**config.mk**
```make
export PLATFORM = asap7
export DESIGN_NAME = regfile_write_arbiter
export DESIGN_NICKNAME = d
export VERILOG_FILES = /design/src/rtl/regfile_write_arbiter.sv
export SDC_FILE = /design/constraint.sdc
export NUM_CORES = 1
export LEC_CHECK = 0
export ABC_AREA = 1
export CORE_MARGIN = 3
export CORE_UTILIZATION = 30
export CORNER = TC
export CTS_BUF_LIST = BUFx4_ASAP7_75t_R BUFx8_ASAP7_75t_R
export DETAILED_ROUTE_END_ITERATION = 10
export DONT_BUFFER_PORTS = 1
export GPL_ROUTABILITY_DRIVEN = 0
export SETUP_SLACK_MARGIN = 15.0
export SYNTH_ARGS = -nofsm -noshare
export SYNTH_HDL_FRONTEND = slang
export SYNTH_SLANG_ARGS = --single-unit
```
**constraint.sdc**
```tcl
# times in ps, capacitances in fF
create_clock -name clk -period 580 [get_ports clk]
set_clock_uncertainty 20 [all_clocks]
set_input_delay 174 -clock clk [delete_from_list [all_inputs] [get_ports clk]]
set_output_delay 174 -clock clk [all_outputs]
set_load 10 [all_outputs]
```
**src/rtl/regfile_write_arbiter.sv**
```systemverilog
// Round-robin arbiter sharing the register file write port among write-back sources.
// One registered output stage; writes to $zero are consumed and counted, never forwarded.
module regfile_write_arbiter #(
    parameter int NUM_REQ = 3,
    parameter int DATA_W  = 32,
    parameter int ADDR_W  = 5
) (
    input  logic                      clk,
    input  logic                      reset,
    input  logic [NUM_REQ-1:0]        req_valid,
    output logic [NUM_REQ-1:0]        req_ready,
    input  logic [NUM_REQ*ADDR_W-1:0] req_addr,
    input  logic [NUM_REQ*DATA_W-1:0] req_data,
    input  logic                      rf_busy,
    output logic [ADDR_W-1:0]         write_reg,
    output logic [DATA_W-1:0]         write_data,
    output logic                      reg_write,
    output logic [2:0]                grant_id,
    output logic [15:0]               drop_count
);

    localparam int IDX_W = (NUM_REQ > 1) ? $clog2(NUM_REQ) : 1;

    typedef enum logic {
        EMPTY = 1'b0,
        FULL  = 1'b1
    } state_t;

    state_t state;
    state_t next_state;

    logic              out_valid;
    logic              can_accept;
    logic              found;
    logic              take;
    logic              take_zero;
    logic [IDX_W-1:0]  rr_ptr;
    logic [IDX_W-1:0]  gnt_idx;
    logic [IDX_W-1:0]  ptr_next;
    logic [IDX_W:0]    scan;
    logic [ADDR_W-1:0] sel_addr;
    logic [DATA_W-1:0] sel_data;

    logic [ADDR_W-1:0] addr_arr [NUM_REQ];
    logic [DATA_W-1:0] data_arr [NUM_REQ];

    for (genvar g = 0; g < NUM_REQ; g++) begin : g_unpack
        assign addr_arr[g] = req_addr[g*ADDR_W +: ADDR_W];
        assign data_arr[g] = req_data[g*DATA_W +: DATA_W];
    end

    // Scan starts at rr_ptr and wraps; the extra bit in scan holds the unwrapped sum.
    always_comb begin
        found   = 1'b0;
        gnt_idx = '0;
        scan    = '0;
        for (int k = 0; k < NUM_REQ; k++) begin
            scan = {1'b0, rr_ptr} + (IDX_W+1)'(k);
            if (scan >= (IDX_W+1)'(NUM_REQ))
                scan = scan - (IDX_W+1)'(NUM_REQ);
            if (!found && req_valid[scan[IDX_W-1:0]]) begin
                found   = 1'b1;
                gnt_idx = scan[IDX_W-1:0];
            end
        end
    end

    assign sel_addr   = addr_arr[gnt_idx];
    assign sel_data   = data_arr[gnt_idx];
    assign can_accept = !out_valid || !rf_busy;
    assign take       = can_accept && found;
    assign take_zero  = take && (sel_addr == '0);
    assign ptr_next   = (gnt_idx == IDX_W'(NUM_REQ - 1)) ? '0 : gnt_idx + 1'b1;

    always_comb begin
        req_ready = '0;
        if (take)
            req_ready[gnt_idx] = 1'b1;
    end

    always_ff @(posedge clk or posedge reset) begin
        if (reset)
            state <= EMPTY;
        else
            state <= next_state;
    end

    always_comb begin
        next_state = state;
        case (state)
            EMPTY: begin
                if (take && !take_zero)
                    next_state = FULL;
            end
            FULL: begin
                if (!rf_busy)
                    next_state = (take && !take_zero) ? FULL : EMPTY;
            end
            default: next_state = EMPTY;
        endcase
    end

    always_comb begin
        out_valid = (state == FULL);
        reg_write = out_valid;
    end

    // Payload only moves on a real forwarded accept, so it freezes while stalled.
    always_ff @(posedge clk or posedge reset) begin
        if (reset) begin
            write_reg  <= '0;
            write_data <= '0;
            grant_id   <= '0;
        end else if (take && !take_zero) begin
            write_reg  <= sel_addr;
            write_data <= sel_data;
            grant_id   <= 3'(gnt_idx);
        end
    end

    always_ff @(posedge clk or posedge reset) begin
        if (reset)
            rr_ptr <= '0;
        else if (take)
            rr_ptr <= ptr_next;
    end

    always_ff @(posedge clk or posedge reset) begin
        if (reset)
            drop_count <= '0;
        else if (take_zero)
            drop_count <= drop_count + 16'd1;
    end

endmodule
```
==> results of run 1 <==
[area by class of cell]
type / count / area share
clock buffers: 12 / 0.0198
flip-flops and latches: 58 / 0.318
repair buffers: 19 / 0.0291
clock inverters: 4 / 0.00443
multi-input cells: 329 / 0.497
well taps: 104 / 0.0439
inverters: 74 / 0.0496
tie cells: 59 / 0.0374
[layer usage]
metal  track usage  vias to the layer above  wire, µm
M1               -                     1616         -
M2          0.0921                     2330       573
M3          0.0831                      310       685
M4          0.0564                      101       368
M5          0.0330                        0       196
M6               0                        0         0
M7               0                        -         0
[power breakdown]
| group | internal (mW) | total (mW) | switching, mW |
|---|---|---|---|
| sequential | 0.190 | 0.216 | 0.0259 |
| combinational | 0.219 | 0.705 | 0.487 |
| clock | 0.0449 | 0.0904 | 0.0454 |
[cells by family (layout without fill, tap and decap cells)]
group,Yosys count,in the layout
other,2,59
AOI/OAI and AO/OA,166,166
xor gates and xnor gates,10,10
buffers and inverters,106,109
DFF,58,58
and+or+nand+nor,153,153
[layout by cell type, fill, tap and decap left out, types with 7 or more instances in the layout]
cell type,Yosys,layout
AND2x2,8,7
AO21x1,67,66
AOI21x1,8,8
BUFx3,2,13
BUFx4,0,10
DFFASRHQNx1,58,58
INVx1,71,69
NAND2x1,81,81
NAND2x2,19,19
NOR2x1,19,18
OA21x2,32,32
OAI21x1,58,58
OR2x2,7,7
TIEHIx1,1,58
XOR2x2,10,10
[path summary, 6_finish.rpt]
| kind | endpoint | slack, ps | startpoint | depth (start not counted) |
|---|---|---|---|---|
| setup / recovery | req_ready[0] | 25 | req_valid[2] | 8 |
| hold / removal | write_reg[2] | 36 | write_reg[2] | 1 |
| setup reg to reg | write_data[24] | 93 | rr_ptr[1] | 16 |
| hold reg to reg | write_reg[2] | 36 | write_reg[2] | 1 |
| max in group asynchronous | write_data[15] | 352 | reset | 1 |
| min in group asynchronous | drop_count[1] | 130 | reset | 1 |
[what timing repair did]
| action | CTS | global route |
|---|---|---|
| setup buffers | 3 | 0 |
| gates resized for setup | 0 | 0 |
| pin swaps | 0 | 1 |
| endpoints found under the setup margin | 2 | 1 |
| cloned | 0 | 0 |
| endpoints found under the hold margin | 0 | 0 |
| hold buffers | 0 | 0 |
==> impl_metrics.json, run 1 <==
{
  "p_leak_nw": 44.6,
  "clockBufferDepth": 2,
  "cpPeakStageDelay_ps": 51,
  "yosysSeqAreaShare": 0.351,
  "die_w_um": 20.4,
  "status": "completed",
  "start_kind": "primary input",
  "ctsHtreeMaxLevel": 3,
  "worst_pin_slew_ps": 274,
  "syn_avg_cell_area_um2": 0.126,
  "drc": 0,
  "grt_first_pass_wirelength_mm": 2.63,
  "fin_setup_tns_ps": 0,
  "crit_buf_inv": 2,
  "synth_top_cell_by_area": "DFFASRHQNx1",
  "timing.hold.ws_ps": 35.9,
  "synth_xor_area_frac": 0.0256,
  "largest_reg_flops": 32,
  "nets": 667,
  "avgRoutedWirePerCell_um": 2.76,
  "hold_violations": 0,
  "place_hpwl_mm": 1.53,
  "cap_violations": 0,
  "synthFlopType": "DFFASRHQNx1",
  "grt_remaining_overflow": 0,
  "start_util": 0.309,
  "finalSetupViolCount": 0,
  "netlist_top_cells_count": "81 x NAND2x1, 71 x INVx1, 67 x AO21x1",
  "portBuffers": 0,
  "dieArea_um2": 418,
  "ys_ff_latch": 58,
  "synth_cells": 495,
  "synthSimpleGateAreaFrac": 0.249,
  "syn_to_final_growth_pct": 10.3,
  "slew_violations": 0,
  "regArea_um2": 22.0,
  "multi_input_area_um2": 34.4,
  "clk_pin_slew_ps": 20,
  "setup_ws_ps": 25.4,
  "pwr_density_cell_nw_per_um2": 14600,
  "drive_gt1_frac": 0.225,
  "yosys.area.top_type_share": 0.351,
  "die-height_um": 20.4,
  "cts_root_buffer": "BUFx4",
  "placed_cells": 640,
  "synth_area_leaders": "DFFASRHQNx1 35%, NAND2x1 11%, OAI21x1 11%, AO21x1 9.4%, OA21x2 5.2%",
  "min_path_type": "reg -> reg",
  "finalInstanceArea_um2": 69.1,
  "grt_max_degree": 59,
  "critical-path-top-delay-family": "simple AND/OR/NAND/NOR gates",
  "endpoint_kind": "output pin",
  "slowest_stage": "NAND3x2",
  "synth_comb_area_leader": "compound AO/OA/AOI/OAI gates",
  "final_util": 0.341,
  "drtAntennaViolNets": 0,
  "synth_adder_area_share": 0,
  "yosysWarnings": 1,
  "crit_chain": "INVx1 -> NOR3x1 -> NOR2x1 -> NAND2x1 -> NAND3x1 -> NAND3x2 -> INVx2 -> AND3x4",
  "slew_headroom": 0.145,
  "worstSetupPathType": "in -> out",
  "pre_cts_ws_ps": 9.33,
  "rsz0062_at_grt": "false",
  "clock-sinks": 58,
  "synth_most_common_cell": "NAND2x1",
  "rows": 52,
  "gr-usage-all-layers": 0.0525,
  "synth_compound_area_frac": 0.270,
  "cts_tree": "done",
  "vias": 4357,
  "drt_pre_antenna_iters": 4,
  "dpl_cell_area_um2": 67.1,
  "crit_fanout": 20,
  "ioPinCount": 177,
  "fillers": 994,
  "core_area_um2": 202,
  "total_power_mw": 1.01,
  "clock_latency_ps": 62,
  "syn_area_um2": 62.6,
  "ir_worst_vdd_mv": 2.34,
  "cp.required_ps": 386,
  "crit_arrival_ps": 361,
  "synth_cell_types": 30,
  "grt_pass1_vias": 4231,
  "drt_wl_total_mm": 1.82,
  "synthArstFlopShare": 1.00,
  "cts_made_buffers": 9,
  "viasPerCell": 6.61,
  "fin_crit_sh": 0.956,
  "n_antenna_cell": 0,
  "period_needed_ps": 555,
  "fmax_ghz": 1.80,
  "first_iter_violations": 61,
  "final_cells": 659
}
(Power assumes the default switching activity.)
==> inputs of run 2 (changes only) <==
- CORE_MARGIN: 3 -> 2.5
==> run 2 against run 1 <==
  * Maximum frequency rose by 1.6%
  * Setup slack improved by 8.6 ps
  * Register-to-register slack improved by 15 ps
  * Flip-flop and latch count did not move
  * First-iteration DRC count rose by 4.9%
  * Final area fell by 0.19%
  * Hold slack improved by 0.50 ps
  * Non-clock buffer count fell by 2
  * Sequential power barely moved
  * Sequential share of layout area rose by 0.061 points
==> impl_metrics.json, run 2 (synthesis gave the netlist of run 1 again) <==
{
  "syn_to_final_growth_pct": 10.1,
  "place_hpwl_mm": 1.44,
  "worstSetupPathType": "in -> out",
  "multi_input_area_um2": 34.4,
  "portBuffers": 0,
  "r2r_start": "rr_ptr[0]",
  "crit_chain": "INVx1 -> NOR3x1 -> NOR2x1 -> NAND2x1 -> NAND3x1 -> NAND3x2 -> INVx2 -> AND3x4",
  "drive_gt1_frac": 0.222,
  "critical-path-top-delay-family": "simple AND/OR/NAND/NOR gates",
  "regArea_um2": 22.0,
  "core_area_um2": 202,
  "min_path_type": "reg -> reg",
  "fmax_ghz": 1.83,
  "fin_crit_sh": 0.941,
  "ir_worst_vdd_mv": 2.07,
  "finalInstanceArea_um2": 68.9,
  "dieArea_um2": 378,
  "clk_pin_slew_ps": 21,
  "crit_buf_inv": 2,
  "endpoint_kind": "output pin",
  "postCtsResizedCells": 0,
  "cts_root_buffer": "BUFx4",
  "dpl_cell_area_um2": 67.1,
  "die_w_um": 19.4,
  "dr_wl_m3_um": 684,
  "final_common_cell": "NAND2x1",
  "largest_reg_flops": 32,
  "slew_headroom": 0.259,
  "min_from": "write_reg[2]",
  "drt_pre_antenna_iters": 4,
  "most-common-layout-cells": "81 x NAND2x1, 69 x INVx1, 66 x AO21x1",
  "cts_made_buffers": 9,
  "nets": 665,
  "n_antenna_cell": 0,
  "cap_violations": 0,
  "ioPinCount": 177,
  "total_power_mw": 1.01,
  "pwr_density_cell_nw_per_um2": 14600,
  "gr-usage-all-layers": 0.0545,
  "wl_m4_um": 322,
  "placed_cells": 639,
  "ctsHoldBuffers": 0,
  "viasPerCell": 6.62,
  "clockBufferDepth": 2,
  "drc": 0,
  "status": "completed",
  "start_util": 0.310,
  "ctsHtreeMaxLevel": 3,
  "rsz0062_at_grt": "false",
  "drt-m2-wl_um": 583,
  "slew_violations": 0,
  "start_kind": "primary input",
  "clock-sinks": 58,
  "slowest_stage": "NAND3x2",
  "p_leak_nw": 44.5,
  "die-height_um": 19.4,
  "grt_pass1_vias": 4109,
  "fin_setup_tns_ps": 0,
  "grt_remaining_overflow": 0,
  "vias": 4352,
  "rows": 52,
  "drtAntennaViolNets": 0,
  "hold_violations": 0,
  "cpPeakStageDelay_ps": 43,
  "cp.required_ps": 386,
  "avgRoutedWirePerCell_um": 2.68,
  "grt_first_pass_wirelength_mm": 2.52,
  "drt_wl_total_mm": 1.76,
  "final_cells": 657,
  "grt_max_degree": 52,
  "clock_latency_ps": 62,
  "first_iter_violations": 64,
  "finalSetupViolCount": 0,
  "fillers": 965,
  "worst_pin_slew_ps": 237,
  "startpoint": "req_valid[2]",
  "crit_fanout": 14,
  "period_needed_ps": 546,
  "cts_tree": "done",
  "crit_arrival_ps": 352
}
==> run 2: cell count changes in the layout (fill, tap and decap cells not counted) <==
cell | before | now
BUFx10 | 0 | 1
BUFx3 | 13 | 10
INVx4 | 3 | 2
BUFx4 | 10 | 9
INVx2 | 4 | 6
==> run 2: report_power, final <==
part / internal [mW] / switching, mW
Clock: 0.0420 / 0.0464
Sequential: 0.190 / 0.0261
Combinational: 0.217 / 0.487
==> run 2: area by class of cell <==
type | count | area share
Clock inverter | 5 | 0.00486
Timing Repair Buffer | 17 | 0.0283
Clock buffer | 11 | 0.0184
Inverter | 74 | 0.0497
Tie cell | 59 | 0.0374
Sequential cell | 58 | 0.319
Multi-Input combinational cell | 329 | 0.498
Tap cell | 104 | 0.0440
==> run 2: what timing repair did <==
| item | CTS | global route |
|---|---|---|
| hold endpoints to repair | 0 | 0 |
| setup buffers | 0 | 2 |
| endpoints found under the setup margin | 0 | 1 |
==> run 2: path summary, 6_finish.rpt <==
path	endpoint	slack, ps	cells after the start
setup / recovery	req_ready[0]	34	8
hold / removal	write_reg[2]	36	1
setup reg to reg	write_data[0]	109	15
hold reg to reg	write_reg[2]	36	1
max in group asynchronous	write_data[17]	300	2
min in group asynchronous	drop_count[1]	123	1
==> run 2: through the flow <==
step / util / hold slack (ps) / worst slack, ps
after floorplan: - / 34.7 / 6.70
after CTS: 0.340 / 36.5 / 18.6
after global routing: 0.342 / 38.2 / 28.0
after detailed placement: 0.332 / 37.0 / 32.8
after global placement: 0.332 / 36.4 / 38.3
final: 0.342 / 36.4 / 34.0
==> run 2: metal layers <==
layer  vias up  part of all wire  GRT usage
M1        1612                 -          -
M2        2288              0.33      0.100
M3         348              0.39     0.0879
M4         104              0.18     0.0540
M5           0             0.097     0.0316
M6           0                 0          0
M7           -                 0          0
==> inputs of run 3 (changes only) <==
==> constraint.sdc (replaced) <==
# times in ps, capacitances in fF
create_clock -name clk -period 450 [get_ports clk]
set_clock_uncertainty 20 [all_clocks]
set_input_delay 135 -clock clk [delete_from_list [all_inputs] [get_ports clk]]
set_output_delay 135 -clock clk [all_outputs]
set_load 2 [all_outputs]
==> run 3 against run 2 <==
  * The run now ends with setup timing unresolved
  * Global-route usage rose by 0.27 points
  * Critical path depth rose by 3
  * Hold slack got worse by 0.63 ps
  * Combinational power rose by 19%
  * Die area did not move
  * Sequential power rose by 29%
  * Sequential share of layout area fell by 3.7 points
  * Via count rose by 4.1%
  * First-iteration DRC count fell by 44%
  * Critical endpoint unchanged
==> impl_metrics.json, run 3 (synthesis gave the netlist of run 1 again) <==
{
  "status": "finished with violations",
  "drtAntennaViolNets": 0,
  "cp.depth": 11,
  "first_iter_violations": 36,
  "drt_wl_total_mm": 1.78,
  "hold_violations": 0,
  "clockBufferDepth": 2,
  "critical-path-top-delay-family": "simple AND/OR/NAND/NOR gates",
  "grt_first_pass_wirelength_mm": 2.66,
  "final_cells": 697,
  "ctsHtreeMaxLevel": 3,
  "crit_buf_inv": 4,
  "nets": 705,
  "drt_pre_antenna_iters": 4,
  "reg2reg_depth": 20,
  "clk_pin_slew_ps": 20,
  "rows": 52,
  "viasPerCell": 6.50,
  "endpoint_kind": "output pin",
  "crit_arrival_ps": 310,
  "fin_crit_sh": 1.03,
  "cp.required_ps": 295,
  "finalSetupViolCount": 7,
  "p_leak_nw": 57.7,
  "slew_violations": 0,
  "grt_max_degree": 59,
  "grt_pass1_vias": 4519,
  "clock_latency_ps": 63,
  "setup_ws_ps": -15.4,
  "gr-usage-all-layers": 0.0572,
  "pre_cts_ws_ps": -19.0,
  "crit_fanout": 5,
  "die-height_um": 19.4,
  "finalInstanceArea_um2": 78.0,
  "placed_cells": 664,
  "n_antenna_cell": 0,
  "place_hpwl_mm": 1.48,
  "avgRoutedWirePerCell_um": 2.56,
  "worstSetupPathType": "reg -> out",
  "timing.hold.ws_ps": 35.8,
  "cts_root_buffer": "BUFx4",
  "min_path_type": "reg -> reg",
  "drive_gt1_frac": 0.356,
  "drc": 0,
  "total_power_mw": 1.23,
  "start_util": 0.310,
  "ir_worst_vdd_mv": 2.95,
  "fmax_ghz": 2.15,
  "slew_headroom": 0.166,
  "period_needed_ps": 465,
  "ctsHoldBuffers": 0,
  "drt-m2-wl_um": 618,
  "path_common_cell": "BUFx6f",
  "worst_pin_slew_ps": 267,
  "slowest_stage": "DFFASRHQNx1",
  "vias": 4529,
  "r2r_slack_ps": -2,
  "grt_remaining_overflow": 0,
  "dr_wl_m3_um": 699,
  "violations": "setup timing",
  "die_w_um": 19.4,
  "start_kind": "flop",
  "core_area_um2": 202,
  "most-common-layout-cells": "66 x INVx1, 66 x AO21x1, 60 x NAND2x2",
  "cpPeakStageDelay_ps": 60,
  "clock-sinks": 58,
  "rsz0062_at_grt": "true",
  "fillers": 971,
  "hold_path_depth": 1,
  "syn_to_final_growth_pct": 24.6,
  "cts_tree": "done",
  "crit_chain": "BUFx6f -> INVx8 -> NAND2x2 -> NOR2x2 -> NOR2x1 -> NAND2x1 -> NAND3x1 -> NAND3x2 -> BUFx6f -> INVx5 -> AND3x4",
  "pwr_density_cell_nw_per_um2": 15800,
  "dieArea_um2": 378,
  "dpl_cell_area_um2": 73.0,
  "ioPinCount": 177,
  "cap_violations": 0,
  "portBuffers": 0,
  "wl_m4_um": 284,
  "cts_made_buffers": 9,
  "largest_reg_flops": 32
}
-- run 3: area by class of cell --
type | count | area, µm² | area share
Tap cell | 104 | 3.03 | 0.0389
Timing Repair Buffer | 57 | 7.60 | 0.0974
Clock inverter | 5 | 0.350 | 0.00449
Tie cell | 59 | 2.58 | 0.0331
Sequential cell | 58 | 22.0 | 0.282
Multi-Input combinational cell | 329 | 37.3 | 0.478
Inverter | 74 | 4.01 | 0.0514
Clock buffer | 11 | 1.20 | 0.0153
-- run 3: path summary, 6_finish.rpt --
| path | startpoint | to |
|---|---|---|
| setup / recovery | rr_ptr[1] | req_ready[0] |
| hold / removal | drop_count[6] | drop_count[6] |
| setup reg to reg | rr_ptr[1] | write_data[25] |
| hold reg to reg | drop_count[6] | drop_count[6] |
| max in group asynchronous | reset | rr_ptr[0] |
| min in group asynchronous | reset | drop_count[1] |
-- run 3: repair_timing --
item / CTS / global route
pin swaps: 19 / 18
gates resized for setup: 32 / 2
cloned: 2 / 0
setup endpoints to repair: 59 / 59
setup buffers: 13 / 3
-- run 3: through the flow --
step | util | setup TNS [ps]
after global placement | 0.362 | -475
after CTS | 0.386 | -55.1
final | 0.387 | -25.5
after floorplan | - | -23.6
after detailed placement | 0.362 | -709
after global routing | 0.387 | -598
-- run 3: report_power, final --
part | total (mW) | switching [mW] | internal, mW
clock | 0.110 | 0.0592 | 0.0508
sequential | 0.279 | 0.0334 | 0.245
combinational | 0.841 | 0.472 | 0.369
-- run 3: worst reg2reg max path: stages, from the launching register on --
cell	delay, ps
DFFASRHQNx1	60
BUFx6f	23
INVx8	12
NAND2x2	19
NOR2x2	12
NOR2x1	13
NAND2x1	13
NAND3x1	25
NAND3x2	15
BUFx6f	22
BUFx3	19
BUFx3	17
OAI21x1	12
OAI21x1	16
NAND2x2	24
NOR2x2	15
AOI21x1	18
BUFx6f	29
BUFx12f	27
NAND2x2	13
NAND2x2	9
-- run 3: routing by layer --
metal / share of wire / global-route usage
M7: 0 / 0
M6: 0 / 0
M5: 0.10 / 0.0347
M4: 0.16 / 0.0502
M3: 0.39 / 0.0939
M2: 0.35 / 0.108
